$ cat config.mk
export PLATFORM = asap7
export DESIGN_NAME = ahb_req_arbiter_flat
export DESIGN_NICKNAME = d
export VERILOG_FILES = /design/src/rtl/ahb_req_arbiter_pkg.sv /design/src/rtl/ahb_req_arbiter_if.sv /design/src/rtl/ahb_req_arbiter_rr_pick.sv /design/src/rtl/ahb_req_arbiter.sv /design/src/flat_wrapper.sv
export SDC_FILE = /design/constraint.sdc
export NUM_CORES = 1
export LEC_CHECK = 0
export BUFFER_PORTS_ARGS = -buffer_cell BUFx4_ASAP7_75t_R
export CELL_PAD_IN_SITES_DETAIL_PLACEMENT = 1
export CELL_PAD_IN_SITES_GLOBAL_PLACEMENT = 1
export CORE_AREA = 1 1 27 16.9
export CORNER = TC
export CTS_CLUSTER_SIZE = 24
export DETAILED_ROUTE_END_ITERATION = 6
export DIE_AREA = 0 0 28 17.9
export GPL_TIMING_DRIVEN = 0
export PLACE_DENSITY_LB_ADDON = 0.1
export SYNTH_ARGS = -nofsm -noshare
export SYNTH_HDL_FRONTEND = slang
export SYNTH_SLANG_ARGS = --single-unit
$ cat constraint.sdc
# times in ps, capacitances in fF
create_clock -name Hclk -period 330 [get_ports Hclk]
set_input_delay 66 -clock Hclk [delete_from_list [all_inputs] [get_ports Hclk]]
set_output_delay 66 -clock Hclk [all_outputs]
set_load 10 [all_outputs]
$ cat src/rtl/ahb_req_arbiter_pkg.sv
// Shared types and widths for the AHB requester arbiter: FSM state encoding,
// bus widths and the round-robin pointer wrap helper.
package ahb_ctrl_pkg;

  localparam int ADDR_W = 32;
  localparam int DATA_W = 32;
  localparam int SEL_W  = 2;

  typedef enum logic [2:0] {
    ST_IDLE  = 3'd0,
    ST_ISSUE = 3'd1,
    ST_ADDR  = 3'd2,
    ST_DATA  = 3'd3,
    ST_DONE  = 3'd4
  } state_t;

  function automatic int ptr_wrap_inc(input int idx, input int n);
    return (idx + 1 >= n) ? 0 : idx + 1;
  endfunction

endpackage

$ cat src/rtl/ahb_req_arbiter_if.sv
// Requester-side and master-side signal bundle of the arbiter; the slave
// modport is the arbiter's view, the master modport is its environment's view.
interface ahb_req_arbiter_if
  import ahb_ctrl_pkg::*;
#(
  parameter int NREQ = 4
) ();

  logic [NREQ-1:0]        req;
  logic [NREQ-1:0]        req_wr;
  logic [ADDR_W*NREQ-1:0] req_addr;
  logic [DATA_W*NREQ-1:0] req_d1;
  logic [DATA_W*NREQ-1:0] req_d2;
  logic [SEL_W*NREQ-1:0]  req_sel;
  logic [NREQ-1:0]        gnt;
  logic [NREQ-1:0]        ack;
  logic                   ack_err;
  logic [DATA_W-1:0]      rdata;
  logic                   m_enable;
  logic                   m_wr;
  logic [ADDR_W-1:0]      m_addr;
  logic [DATA_W-1:0]      m_d1;
  logic [DATA_W-1:0]      m_d2;
  logic [SEL_W-1:0]       m_sel;
  logic [DATA_W-1:0]      m_dout;
  logic                   Hready_out;

  modport slave (
    input  req, req_wr, req_addr, req_d1, req_d2, req_sel, m_dout, Hready_out,
    output gnt, ack, ack_err, rdata, m_enable, m_wr, m_addr, m_d1, m_d2, m_sel
  );

  modport master (
    output req, req_wr, req_addr, req_d1, req_d2, req_sel, m_dout, Hready_out,
    input  gnt, ack, ack_err, rdata, m_enable, m_wr, m_addr, m_d1, m_d2, m_sel
  );

endinterface

$ cat src/rtl/ahb_req_arbiter_rr_pick.sv
// Combinational round-robin picker: first asserted request at or above ptr,
// scanning upward with wrap-around.
module rr_pick #(
  parameter int NREQ = 4
) (
  input  logic [NREQ-1:0]         req,
  input  logic [$clog2(NREQ)-1:0] ptr,
  output logic [NREQ-1:0]         gnt_next,
  output logic [$clog2(NREQ)-1:0] idx_next,
  output logic                    any
);

  localparam int PW = $clog2(NREQ);

  logic [PW-1:0] w_pos;

  always_comb begin
    gnt_next = '0;
    idx_next = '0;
    any      = 1'b0;
    w_pos    = '0;
    for (int k = 0; k < NREQ; k++) begin
      w_pos = PW'((int'(ptr) + k) % NREQ);
      if (!any && req[w_pos]) begin
        any             = 1'b1;
        idx_next        = w_pos;
        gnt_next[w_pos] = 1'b1;
      end
    end
  end

endmodule

$ cat src/rtl/ahb_req_arbiter.sv
// Round-robin arbiter that sequences one shared ahb_master through a single
// transfer per grant, with bounded data-phase retries.
module ahb_req_arbiter
  import ahb_ctrl_pkg::*;
#(
  parameter int NREQ      = 4,
  parameter int MAX_RETRY = 3
) (
  input  logic             Hclk,
  input  logic             Hreset,
  ahb_req_arbiter_if.slave bus
);

  localparam int PW = $clog2(NREQ);
  localparam int RW = $clog2(MAX_RETRY + 2);

  state_t            r_state, w_state_nxt;
  logic [NREQ-1:0]   r_gnt, w_gnt_next;
  logic [PW-1:0]     r_idx, r_ptr, w_idx_next;
  logic              w_any, w_retry_ok;
  logic [RW-1:0]     r_retry;
  logic              r_err, r_wr;
  logic [ADDR_W-1:0] r_addr;
  logic [DATA_W-1:0] r_d1, r_d2, r_rdata;
  logic [SEL_W-1:0]  r_sel;

  logic [ADDR_W-1:0] w_addr_arr [NREQ];
  logic [DATA_W-1:0] w_d1_arr   [NREQ];
  logic [DATA_W-1:0] w_d2_arr   [NREQ];
  logic [SEL_W-1:0]  w_sel_arr  [NREQ];

  for (genvar g = 0; g < NREQ; g++) begin : g_unpack
    assign w_addr_arr[g] = bus.req_addr[ADDR_W*g +: ADDR_W];
    assign w_d1_arr[g]   = bus.req_d1[DATA_W*g +: DATA_W];
    assign w_d2_arr[g]   = bus.req_d2[DATA_W*g +: DATA_W];
    assign w_sel_arr[g]  = bus.req_sel[SEL_W*g +: SEL_W];
  end

  rr_pick #(.NREQ(NREQ)) u_pick (
    .req      (bus.req),
    .ptr      (r_ptr),
    .gnt_next (w_gnt_next),
    .idx_next (w_idx_next),
    .any      (w_any)
  );

  assign w_retry_ok = int'(r_retry) < MAX_RETRY;

  always_ff @(posedge Hclk) begin
    if (Hreset) r_state <= ST_IDLE;
    else        r_state <= w_state_nxt;
  end

  always_comb begin
    w_state_nxt = r_state;
    unique case (r_state)
      ST_IDLE:  if (w_any) w_state_nxt = ST_ISSUE;
      ST_ISSUE: w_state_nxt = ST_ADDR;
      ST_ADDR:  w_state_nxt = ST_DATA;
      ST_DATA:  w_state_nxt = (bus.Hready_out || !w_retry_ok) ? ST_DONE : ST_ISSUE;
      ST_DONE:  w_state_nxt = ST_IDLE;
      default:  w_state_nxt = ST_IDLE;
    endcase
  end

  // Command registers are captured once per grant and held through DONE so the
  // master sees stable inputs across every retry of the same transfer.
  always_ff @(posedge Hclk) begin
    if (Hreset) begin
      r_gnt   <= '0;
      r_idx   <= '0;
      r_ptr   <= '0;
      r_retry <= '0;
      r_err   <= 1'b0;
      r_wr    <= 1'b0;
      r_addr  <= '0;
      r_d1    <= '0;
      r_d2    <= '0;
      r_sel   <= '0;
      r_rdata <= '0;
    end else begin
      case (r_state)
        ST_IDLE: if (w_any) begin
          r_gnt  <= w_gnt_next;
          r_idx  <= w_idx_next;
          r_wr   <= bus.req_wr[w_idx_next];
          r_addr <= w_addr_arr[w_idx_next];
          r_d1   <= w_d1_arr[w_idx_next];
          r_d2   <= w_d2_arr[w_idx_next];
          r_sel  <= w_sel_arr[w_idx_next];
          r_err  <= 1'b0;
        end
        ST_DATA: begin
          if (bus.Hready_out) r_err   <= 1'b0;
          else if (w_retry_ok) r_retry <= r_retry + RW'(1);
          else                 r_err   <= 1'b1;
        end
        ST_DONE: begin
          if (!r_wr && !r_err) r_rdata <= bus.m_dout;
          r_ptr   <= PW'(ptr_wrap_inc(int'(r_idx), NREQ));
          r_retry <= '0;
          r_gnt   <= '0;
        end
        default: ;
      endcase
    end
  end

  assign bus.gnt      = r_gnt;
  assign bus.ack      = (r_state == ST_DONE) ? r_gnt : '0;
  assign bus.ack_err  = (r_state == ST_DONE) && r_err;
  assign bus.rdata    = r_rdata;
  assign bus.m_enable = (r_state == ST_ISSUE);
  assign bus.m_wr     = r_wr;
  assign bus.m_addr   = r_addr;
  assign bus.m_d1     = r_d1;
  assign bus.m_d2     = r_d2;
  assign bus.m_sel    = r_sel;

endmodule

$ cat src/flat_wrapper.sv
// flat-port wrapper written by rule: the top's interface ports become plain ports
module ahb_req_arbiter_flat import ahb_ctrl_pkg::*;
#(
  parameter int NREQ      = 4,
  parameter int MAX_RETRY = 3
)
  (Hclk, Hreset, bus_req, bus_req_wr, bus_req_addr, bus_req_d1, bus_req_d2, bus_req_sel, bus_m_dout, bus_Hready_out, bus_gnt, bus_ack, bus_ack_err, bus_rdata, bus_m_enable, bus_m_wr, bus_m_addr, bus_m_d1, bus_m_d2, bus_m_sel);
  ahb_req_arbiter_if #(.NREQ(NREQ)) bus_i ();
  input  logic Hclk;
  input  logic Hreset;
  input wire logic [$bits(bus_i.req)-1:0] bus_req;
  input wire logic [$bits(bus_i.req_wr)-1:0] bus_req_wr;
  input wire logic [$bits(bus_i.req_addr)-1:0] bus_req_addr;
  input wire logic [$bits(bus_i.req_d1)-1:0] bus_req_d1;
  input wire logic [$bits(bus_i.req_d2)-1:0] bus_req_d2;
  input wire logic [$bits(bus_i.req_sel)-1:0] bus_req_sel;
  input wire logic [$bits(bus_i.m_dout)-1:0] bus_m_dout;
  input wire logic [$bits(bus_i.Hready_out)-1:0] bus_Hready_out;
  output wire logic [$bits(bus_i.gnt)-1:0] bus_gnt;
  output wire logic [$bits(bus_i.ack)-1:0] bus_ack;
  output wire logic [$bits(bus_i.ack_err)-1:0] bus_ack_err;
  output wire logic [$bits(bus_i.rdata)-1:0] bus_rdata;
  output wire logic [$bits(bus_i.m_enable)-1:0] bus_m_enable;
  output wire logic [$bits(bus_i.m_wr)-1:0] bus_m_wr;
  output wire logic [$bits(bus_i.m_addr)-1:0] bus_m_addr;
  output wire logic [$bits(bus_i.m_d1)-1:0] bus_m_d1;
  output wire logic [$bits(bus_i.m_d2)-1:0] bus_m_d2;
  output wire logic [$bits(bus_i.m_sel)-1:0] bus_m_sel;
  assign bus_i.req = bus_req;
  assign bus_i.req_wr = bus_req_wr;
  assign bus_i.req_addr = bus_req_addr;
  assign bus_i.req_d1 = bus_req_d1;
  assign bus_i.req_d2 = bus_req_d2;
  assign bus_i.req_sel = bus_req_sel;
  assign bus_i.m_dout = bus_m_dout;
  assign bus_i.Hready_out = bus_Hready_out;
  assign bus_gnt = bus_i.gnt;
  assign bus_ack = bus_i.ack;
  assign bus_ack_err = bus_i.ack_err;
  assign bus_rdata = bus_i.rdata;
  assign bus_m_enable = bus_i.m_enable;
  assign bus_m_wr = bus_i.m_wr;
  assign bus_m_addr = bus_i.m_addr;
  assign bus_m_d1 = bus_i.m_d1;
  assign bus_m_d2 = bus_i.m_d2;
  assign bus_m_sel = bus_i.m_sel;
  ahb_req_arbiter #(.NREQ(NREQ), .MAX_RETRY(MAX_RETRY)) u_core (.Hclk(Hclk), .Hreset(Hreset), .bus(bus_i));
endmodule
==> impl_metrics.ini, run 1 <==
[outcome]
run_status = completed

[layout]
layout.nets = 2248
fill_cells = 3056
multi_input_area_um2 = 79.87
layout.cells.most_common_list = BUFx4_ASAP7_75t_R, AND2x2_ASAP7_75t_R, INVx1_ASAP7_75t_R, DFFHQNx1_ASAP7_75t_R, AO21x1_ASAP7_75t_R
regArea_um2 = 42.57
design_area_um2 = 210.7
layout_cell_share_with_drive_strength_beyond_1_pct = 61.45
area_growth_syn_to_layout_pct = 54.08
layout_commonest_cell = BUFx4_ASAP7_75t_R
final_antenna_diode_count = 0

[place]
placedInstanceArea_um2 = 199.5
gpl.final_weighted_congestion = 0.5803
dp_slack_ps = -51.33
place.port_buffers = 573
dp_hpwl_um = 4710

[global_route]
global_route_wire_length_before_repair_um = 8152
grt_usage_pct = 13.39
grt_start_max_net_pins = 17
grt_overflow = 0
vias_in_the_first_global_route = 13970

[hold_path]
min_path_type = in -> reg

[floorplanning]
rows = 58
die_h_um = 17.90
coreArea_um2 = 406.8
io_pins = 576
fp.dieArea_um2 = 501.2
die_width_um = 28
initial_util_pct = 33.62

[clock_network]
cts_max_level = 4
cts_hold_buffers = 0
clkLatencyLatePin_ps = 79
cts_inserted_buffers = 17
register_clock_pin_slew_on_the_reported_worst_setup_and_hold_paths_ps = 14
max-clock-path-buffers = 2
clock-sinks = 146
cts.root.buffer_cell = BUFx8_ASAP7_75t_R
tritoncts = built

[logic_synthesis]
seq_area_frac_synth_pct = 31.14
synthesis.nets = 1644
ys_seq_elements = 146
postSynth.topFlopCell = DFFHQNx1_ASAP7_75t_R
synthesis.area_per_instance_um2 = 0.1131
async_reset_ff_share_pct = 0
syn_area_um2 = 136.7
synth_warnings = 1
synthesis.instances = 1209
netlist-cell-type-count = 28

[detailed_routing]
total_wirelength_um = 5723
drt-initial-drc-count = 234
m3_length_um = 2187
drc = 0
drt_pass1_iterations = 4
m4WireLength_um = 637
route.vias.total = 14000
avgViaCountPerCell = 7.100
routedLengthm2_um = 2130
ant_nets = 0
post_drt_wl_per_cell_um = 2.902

[sta]
total_count_of_hold_check_failures_in_the_final_report = 0
final.setup_skew_ps = 6.272
post_route_clock_period_utilization_pct = 97.20
worstMarginPinSlew_ps = 68.13
slew_headroom_pct = 78.71
tns_ps = 0
setup_viol = 0
fmaxAchievable_mhz = 3117
postLayoutSetupSlackWorst_ps = 9.227
whs_ps = 18.98
final_period_minus_worst_setup_slack_ps = 320.8
drv_slew = 0

[critical_path]
r2r_setup_slack_ps = 9
critPathKind = reg -> reg
critical_path.endpoint_type = register
worst-endpoint-arrival_ps = 391
timing.critical_path.fanout_max = 10
cp-start-kind = register
critPathRequiredTime_ps = 400

[power]
power_density_nw_per_um2 = 10710
p_leak_nw = 220.6
max-vdd-ir-drop_mv = 4.666
design_power_total_mw = 2.256

[run]
cap_violations = 0
## power by group
| part | switching, mW | internal (mW) | leakage, nW |
|---|---|---|---|
| Clock | 0.294 | 0.461 | 12.4 |
| Sequential | 0.0240 | 0.621 | 32.6 |
| Combinational | 0.457 | 0.399 | 176 |
| Total | 0.775 | 1.48 | 221 |
## per-layer routing
metal	GRT usage (%)	part of all wire, %	up-vias
M2	28.27	37	7185
M5	10.08	13	16
M3	21.97	38	1008
M6	0.06065	0.052	10
M1	-	-	5298
M7	0	0	-
M4	6.745	11	485
## critical path, cell delays in order (launching register included)
cell	delay [ps]
DFFHQNx1_ASAP7_75t_R	52
BUFx6f_ASAP7_75t_R	25
AND2x4_ASAP7_75t_R	21
AO21x1_ASAP7_75t_R	26
AO221x2_ASAP7_75t_R	46
BUFx6f_ASAP7_75t_R	26
BUFx6f_ASAP7_75t_R	23
AND2x2_ASAP7_75t_R	23
OR3x1_ASAP7_75t_R	27
OA211x2_ASAP7_75t_R	35
## timing repair
action | in CTS | in global routing
setup buffers | 5 | 6
pin swaps | 0 | 1
gates resized for setup | 4 | 27
endpoints found under the setup margin | 98 | 98
hold endpoints to repair | 0 | 0
cloned | 0 | 2
## final timing paths
path	start	end	depth (start not counted)
max	u_core.r_ptr[1]	u_core.bus.m_d2[22]	9
min	bus_req[0]	u_core.bus.gnt[0]	2
max reg2reg	u_core.r_ptr[1]	u_core.bus.m_d2[22]	9
min reg2reg	u_core.r_retry[2]	u_core.r_retry[2]	1
## cell families after synthesis
logic type,count (synthesis),synth area share [%]
and+or+nand+nor,447,28.72
AOI/OAI and AO/OA,361,29.12
buffers and inverters,252,10.67
DFF,146,31.14
xor gates and xnor gates,3,0.3519
## sequential cells by signal (all words and copies together), names as in the netlist
name               cells
u_core.bus.m_addr     32
u_core.bus.m_sel       2
u_core.r_retry         3
u_core.bus.rdata      32
u_core.r_err           1
u_core.r_idx           2
u_core.r_state         3
u_core.bus.gnt         4
u_core.bus.m_wr        1
u_core.bus.m_d1       32
u_core.r_ptr           2
u_core.bus.m_d2       32
## per-stage QoR
stage	cells	utilization [%]
after floorplan	1209	-
after global placement	1928	49.04
after detailed placement	1928	49.04
after CTS	1964	51.47
after global routing	1972	51.80
final	1972	51.80
## Yosys cell counts, types with 4 or more instances
master	count	share of area [%]
AND2x2_ASAP7_75t_R	272	17
AND3x1_ASAP7_75t_R	88	5.6
AO21x1_ASAP7_75t_R	134	8.6
AO221x1_ASAP7_75t_R	79	8.4
AOI21x1_ASAP7_75t_R	22	1.9
BUFx2_ASAP7_75t_R	87	4.6
BUFx3_ASAP7_75t_R	14	0.90
BUFx6f_ASAP7_75t_R	4	0.43
DFFHQNx1_ASAP7_75t_R	146	31
INVx1_ASAP7_75t_R	146	4.7
NAND2x1_ASAP7_75t_R	44	2.8
NOR2x1_ASAP7_75t_R	12	0.77
OA211x2_ASAP7_75t_R	58	4.9
OA21x2_ASAP7_75t_R	57	4.3
OAI21x1_ASAP7_75t_R	4	0.34
OR2x2_ASAP7_75t_R	4	0.26
OR3x1_ASAP7_75t_R	22	1.4
## final cells by class
type	instances	area share, %
Clock buffer	20	3.142
Sequential cell	146	20.21
Inverter	147	3.059
Timing Repair Buffer	586	28.35
Tap cell	146	2.021
Buffer	104	4.021
Clock inverter	12	1.287
Multi-Input combinational cell	811	37.91
Power figures use the tool's default switching activity.
==> run 2: changes to the inputs <==
--- a/config.mk
+++ b/config.mk
@@ -5,14 +5,15 @@
 export SDC_FILE = /design/constraint.sdc
 export NUM_CORES = 1
 export LEC_CHECK = 0
+export ABC_AREA = 1
 export BUFFER_PORTS_ARGS = -buffer_cell BUFx4_ASAP7_75t_R
 export CELL_PAD_IN_SITES_DETAIL_PLACEMENT = 1
 export CELL_PAD_IN_SITES_GLOBAL_PLACEMENT = 1
-export CORE_AREA = 1 1 27 16.9
+export CORE_AREA = 1 1 29.9 18.6
 export CORNER = TC
 export CTS_CLUSTER_SIZE = 24
 export DETAILED_ROUTE_END_ITERATION = 6
-export DIE_AREA = 0 0 28 17.9
+export DIE_AREA = 0 0 30.9 19.6
 export GPL_TIMING_DRIVEN = 0
 export PLACE_DENSITY_LB_ADDON = 0.1
 export SYNTH_ARGS = -nofsm -noshare
==> run 2 against run 1 <==
The flow now finishes with violations (negative setup slack). Worst hold slack worse by 2.3 ps. Clock-buffer cell count is 2 higher. Die area is 21% higher. First-iteration DRC count is 9.8% lower. Critical endpoint is now u_core.bus.m_d2[23]. Largest power group unchanged.
==> impl_metrics.ini, run 2 <==
[hold_path]
timing.hold.worst.start = bus_req_addr[102]
min_path_type = in -> reg

[clock_network]
max-clock-path-buffers = 2
cts.root.buffer_cell = BUFx8_ASAP7_75t_R
cts_hold_buffers = 0
cts_max_level = 4
cts_inserted_buffers = 17
clkLatencyLatePin_ps = 80
clock-sinks = 146
tritoncts = built
register_clock_pin_slew_on_the_reported_worst_setup_and_hold_paths_ps = 15

[logic_synthesis]
dominant_combinational_cell_family_by_area_after_synthesis = compound AO/OA/AOI/OAI gates
postSynth.topFlopCell = DFFHQNx1_ASAP7_75t_R
synthesis.nets = 1990
seq_area_frac_synth_pct = 24.60
ys_seq_elements = 146
synth_compound_gate_area_share_pct = 36.03
synth_warnings = 1
synthesis.area_per_instance_um2 = 0.1113
synth.top_cells.by_area = DFFHQNx1_ASAP7_75t_R, AOI21x1_ASAP7_75t_R, NAND3x1_ASAP7_75t_R
post_synthesis_simple_gate_area_fraction_pct = 25.69
synth.most_common_cell = INVx1_ASAP7_75t_R
synth.top_cells.by_count = INVx1_ASAP7_75t_R, AOI21x1_ASAP7_75t_R, AO21x1_ASAP7_75t_R
synthesis.instances = 1555
syn_area_um2 = 173.0
netlist-cell-type-count = 33
synth_adder_area_share_pct = 0
async_reset_ff_share_pct = 0
synth_xor_area_share_pct = 0.2781
synth.top_cell.area_share_pct = 24.60
post-synth-top-area-cell = DFFHQNx1_ASAP7_75t_R

[power]
power_report.internal_total_mw = 1.587
design_power_total_mw = 2.534
clock_power_share_pct = 30.9
p_leak_nw = 260.5
combinationalPowerShare_pct = 43.5
flop_pwr_share_pct = 25.6
switching_share_pct = 37.38
max-vdd-ir-drop_mv = 5.433
power.switching_mw = 0.9473
power_density_nw_per_um2 = 9619

[sta]
postLayoutSetupSlackWorst_ps = -69.65
rsz0062_at_grt = true
whs_ps = 16.70
final_period_minus_worst_setup_slack_ps = 399.7
worstMarginPinSlew_ps = 75.48
slew_headroom_pct = 76.41
post_route_clock_period_utilization_pct = 121.1
final.setup_skew_ps = 6.357
fmaxAchievable_mhz = 2502
tns_ps = -6237
setup_viol = 106
total_count_of_hold_check_failures_in_the_final_report = 0
drv_slew = 0

[floorplanning]
die_width_um = 30.90
initial_util_pct = 34.73
io_pins = 576
coreArea_um2 = 498.3
die_h_um = 19.60
rows = 64
fp.dieArea_um2 = 605.6

[critical_path]
critical_register_to_register_path_startpoint = u_core.r_ptr[0]
critPathKind = reg -> reg
cp-start-kind = register
critPathRequiredTime_ps = 395
critical_path.startpoint = u_core.r_ptr[0]
critical_path.endpoint_type = register
r2r_setup_slack_ps = -70
worst-endpoint-arrival_ps = 464
timing.critical_path.fanout_max = 10

[layout]
design_area_um2 = 263.4
area_growth_syn_to_layout_pct = 52.24
final_antenna_diode_count = 0
layout_cell_share_with_drive_strength_beyond_1_pct = 39.99
fill_cells = 3642
layout.nets = 2650
layout.cells.most_common_list = BUFx4_ASAP7_75t_R, INVx1_ASAP7_75t_R, AOI21x1_ASAP7_75t_R
layout_commonest_cell = BUFx4_ASAP7_75t_R

[global_route]
grt_start_max_net_pins = 17
grt_usage_pct = 13.09
vias_in_the_first_global_route = 16600
grt_overflow = 0
global_route_wire_length_before_repair_um = 9627

[run]
cap_violations = 0

[outcome]
run_status = complete, but fails checks
violations_in_the_final_reports = negative setup slack

[detailed_routing]
ant_nets = 0
avgViaCountPerCell = 6.972
route.vias.total = 16660
routedLengthm2_um = 2567
total_wirelength_um = 6754
drc = 0
m3_length_um = 2661
post_drt_wl_per_cell_um = 2.827
m4WireLength_um = 663
drt-initial-drc-count = 211
drt_pass1_iterations = 4

[place]
dp_hpwl_um = 5458
dp_slack_ps = -105.6
place.port_buffers = 575
gpl.final_weighted_congestion = 0.6275
placedInstanceArea_um2 = 238.3
==> run 2: area by class of cell <==
| cell class | instances | area, um2 | share of cell area [%] |
|---|---|---|---|
| buffer | 122 | 16.10 | 6.110 |
| clock buffer | 22 | 7.261 | 2.756 |
| clock inverter | 10 | 1.560 | 0.5922 |
| inverter | 300 | 13.41 | 5.092 |
| multi-input combinational | 985 | 110.4 | 41.91 |
| sequential | 146 | 42.57 | 16.16 |
| tap | 161 | 4.695 | 1.782 |
| timing repair buffer | 643 | 67.43 | 25.60 |
==> run 2: what timing repair did <==
action | 4_1_cts | 5_1_grt
setup endpoints to repair | 107 | 112
resized for setup | 160 | 56
pin swaps | 41 | 35
cloned | 9 | 6
setup buffers | 35 | 19
==> run 2: path summary, 6_finish.rpt <==
path | cells after the start | end
setup / recovery | 13 | u_core.bus.m_d2[23]
hold / removal | 3 | u_core.bus.m_addr[6]
setup reg to reg | 13 | u_core.bus.m_d2[23]
hold reg to reg | 1 | u_core.bus.gnt[0]
==> run 2: kinds of logic (layout without fill, tap and decap cells) <==
logic type      Yosys count  after routing
flops                   146            146
simple gates            414            415
compound gates          567            567
xor+xnor                  3              3
buf+inv                 425           1097
==> run 2: power by group through the flow <==
stage                     sequential, mW  combinational, mW  clock (mW)
final                              0.649               1.10       0.782
after global routing               0.651               1.14       0.808
after CTS                          0.649               1.07       0.791
after detailed placement           0.664               1.00           0
after global placement             0.663              0.999           0
after floorplan                    0.659              0.683           0
==> run 2: stage by stage <==
stage               utilization, %  instances
finish                       52.87       2389
global route                 52.87       2389
CTS                          51.75       2365
detailed placement           47.83       2291
global placement             47.83       2291
floorplan                        -       1555
==> run 2: routing by layer <==
| layer | vias up | share of wire (%) | track usage [%] |
|---|---|---|---|
| M1 | 6340 | - | - |
| M2 | 8675 | 38 | 27.91 |
| M3 | 1088 | 39 | 21.90 |
| M4 | 543 | 9.8 | 5.950 |
| M5 | 6 | 13 | 9.453 |
| M6 | 4 | 0.089 | 0.1129 |
| M7 | - | 0 | 0 |
==> run 2: worst max-delay path, cell delays in order (launching register included) <==
cell	delay, ps
DFFHQNx1_ASAP7_75t_R	64
BUFx6f_ASAP7_75t_R	30
BUFx12f_ASAP7_75t_R	19
OAI21x1_ASAP7_75t_R	22
NOR2x1_ASAP7_75t_R	27
NOR2x2_ASAP7_75t_R	23
OAI21x1_ASAP7_75t_R	19
OAI21x1_ASAP7_75t_R	21
NAND2x2_ASAP7_75t_R	17
BUFx6f_ASAP7_75t_R	23
NAND2x2_ASAP7_75t_R	28
BUFx6f_ASAP7_75t_R	31
AOI211x1_ASAP7_75t_R	31
NOR2x1_ASAP7_75t_R	18
==> run 3: changes to the inputs <==
--- a/config.mk
+++ b/config.mk
@@ -9,13 +9,14 @@
 export BUFFER_PORTS_ARGS = -buffer_cell BUFx4_ASAP7_75t_R
 export CELL_PAD_IN_SITES_DETAIL_PLACEMENT = 1
 export CELL_PAD_IN_SITES_GLOBAL_PLACEMENT = 1
-export CORE_AREA = 1 1 29.9 18.6
+export CORE_AREA = 1 1 29.1 18.1
 export CORNER = TC
 export CTS_CLUSTER_SIZE = 24
 export DETAILED_ROUTE_END_ITERATION = 6
-export DIE_AREA = 0 0 30.9 19.6
+export DIE_AREA = 0 0 30.1 19.1
 export GPL_TIMING_DRIVEN = 0
 export PLACE_DENSITY_LB_ADDON = 0.1
+export SETUP_SLACK_MARGIN = 5.0
 export SYNTH_ARGS = -nofsm -noshare
 export SYNTH_HDL_FRONTEND = slang
 export SYNTH_SLANG_ARGS = --single-unit
==> run 3 against run 2 <==
The run still ends with negative setup slack unresolved. Clock skew grew 2.7 ps. Sequential power is essentially flat. Fmax decreased by 1.9%. Sequential cell count stayed put. Setup slack got worse by 7.9 ps. Critical path type unchanged. Largest cell class unchanged. Largest power group unchanged.
==> impl_metrics.ini, run 3 (synthesized netlist as in run 2, its figures left out) <==
[floorplanning]
coreArea_um2 = 476.7
initial_util_pct = 36.30
die_h_um = 19.10
die_width_um = 30.10
rows = 63
fp.dieArea_um2 = 574.9
io_pins = 576

[sta]
post_route_clock_period_utilization_pct = 123.5
total_count_of_hold_check_failures_in_the_final_report = 0
whs_ps = 13.74
drv_slew = 0
final_period_minus_worst_setup_slack_ps = 407.5
fmaxAchievable_mhz = 2454
slew_headroom_pct = 76.24
postLayoutSetupSlackWorst_ps = -77.50
rsz0062_at_grt = true
worstMarginPinSlew_ps = 76.03
final.setup_skew_ps = 9.068
setup_viol = 107

[clock_network]
cts.root.buffer_cell = BUFx8_ASAP7_75t_R
cts_inserted_buffers = 17
tritoncts = built
cts_hold_buffers = 0
max-clock-path-buffers = 2
clock-sinks = 146
register_clock_pin_slew_on_the_reported_worst_setup_and_hold_paths_ps = 17
clkLatencyLatePin_ps = 82
cts_max_level = 4

[layout]
regArea_um2 = 42.57
layout_commonest_cell = BUFx4_ASAP7_75t_R
area_growth_syn_to_layout_pct = 62.19
layout.nets = 2699
stdcell_count = 2435
multi_input_area_um2 = 113.9
fill_cells = 3533
final_antenna_diode_count = 0
layout.cells.most_common_list = BUFx4_ASAP7_75t_R, INVx1_ASAP7_75t_R, AOI21x1_ASAP7_75t_R
layout_cell_share_with_drive_strength_beyond_1_pct = 43.61

[detailed_routing]
route.vias.total = 17120
drt-initial-drc-count = 197
post_drt_wl_per_cell_um = 2.901
ant_nets = 0
drt_pass1_iterations = 4
avgViaCountPerCell = 7.031
total_wirelength_um = 7064
drc = 0

[power]
design_power_total_mw = 2.590
max-vdd-ir-drop_mv = 5.782
p_leak_nw = 291.5
power_density_nw_per_um2 = 9230

[global_route]
grt_overflow = 0
grt_usage_pct = 14.44
grt_start_max_net_pins = 18
vias_in_the_first_global_route = 16950
global_route_wire_length_before_repair_um = 9964

[place]
dp_hpwl_um = 5367
placed_cells_incl_taps = 2288
gpl.final_weighted_congestion = 0.5977
dp_slack_ps = -105.3
place.port_buffers = 575

[critical_path]
cp-start-kind = register
critical_path.endpoint_type = register
critPathKind = reg -> reg
timing.critical_path.fanout_max = 10
worst-endpoint-arrival_ps = 476
critPathRequiredTime_ps = 398

[outcome]
violations_in_the_final_reports = negative setup slack
run_status = complete, but fails checks

[hold_path]
min_path_type = in -> reg

[run]
cap_violations = 0
run 3: changes by cell type in the layout (fill, tap and decap cells not counted), moves of 5 or more:
cell | before | now
BUFx2_ASAP7_75t_R | 32 | 25
BUFx3_ASAP7_75t_R | 54 | 48
NAND3x1_ASAP7_75t_R | 93 | 87
BUFx12f_ASAP7_75t_R | 29 | 78
NAND3x2_ASAP7_75t_R | 14 | 20
BUFx4f_ASAP7_75t_R | 24 | 19
NAND2x2_ASAP7_75t_R | 12 | 54
NAND2x1_ASAP7_75t_R | 113 | 72
BUFx6f_ASAP7_75t_R | 49 | 65
run 3: layer usage:
layer | track usage [%] | vias to the layer above | wire [um]
M5 | 9.667 | 2 | 812
M4 | 6.274 | 529 | 768
M7 | 0 | - | 0
M1 | - | 6438 | -
M3 | 24.71 | 1110 | 2854
M6 | 0 | 0 | 0
M2 | 31.26 | 9041 | 2627
run 3: timing repair:
item	4_1_cts	5_1_grt
cloned	37	10
setup buffers	57	16
gates resized for setup	389	51
endpoints found under the setup margin	107	109
pin swaps	59	43
run 3: area by class of cell:
| cell class | count | share of cell area [%] |
|---|---|---|
| inverters | 300 | 4.816 |
| multi-input cells | 986 | 40.58 |
| clock buffers | 18 | 2.047 |
| plain buffers | 124 | 7.471 |
| clock inverters | 14 | 1.122 |
| flip-flops and latches | 146 | 15.17 |
| well taps | 158 | 1.642 |
| repair buffers | 689 | 27.15 |
run 3: report_power, final:
group | total, mW | leakage (nW) | internal (mW) | switching [mW]
sequential | 0.648 | 32.7 | 0.612 | 0.0356
combinational | 1.23 | 247 | 0.561 | 0.665
clock | 0.716 | 11.6 | 0.407 | 0.309
total | 2.59 | 292 | 1.58 | 1.01
run 3: final timing paths:
| kind | startpoint | to | slack, ps | depth (start not counted) |
|---|---|---|---|---|
| max | u_core.r_ptr[0] | u_core.bus.m_d1[10] | -78 | 15 |
| min | bus_req_addr[102] | u_core.bus.m_addr[6] | 14 | 3 |
| max reg2reg | u_core.r_ptr[0] | u_core.bus.m_d1[10] | -78 | 15 |
| min reg2reg | u_core.bus.gnt[0] | u_core.bus.gnt[0] | 51 | 1 |
run 3: stage by stage:
step           setup TNS [ps]  utilization, %  cell area (um2)
2_1_floorplan           -3882               -            174.9
6_report                -6955           58.87            280.7
4_1_cts                 -5838           57.81            275.6
3_5_place_dp            -9926           49.97            238.2
5_1_grt                 -8393           58.87            280.7
3_3_place_gp            -9427           49.97            238.2
run 3: critical path: stages, from the launching register on:
cell,delay [ps]
DFFHQNx1_ASAP7_75t_R,71
BUFx6f_ASAP7_75t_R,29
BUFx3_ASAP7_75t_R,19
AOI21x1_ASAP7_75t_R,10
NAND2x1_ASAP7_75t_R,25
NAND2x2_ASAP7_75t_R,18
BUFx6f_ASAP7_75t_R,23
NOR3x2_ASAP7_75t_R,20
AOI21x1_ASAP7_75t_R,17
BUFx6f_ASAP7_75t_R,24
NAND2x2_ASAP7_75t_R,28
INVx6_ASAP7_75t_R,18
BUFx6f_ASAP7_75t_R,23
BUFx12f_ASAP7_75t_R,19
NAND3x1_ASAP7_75t_R,22
AOI21x1_ASAP7_75t_R,13
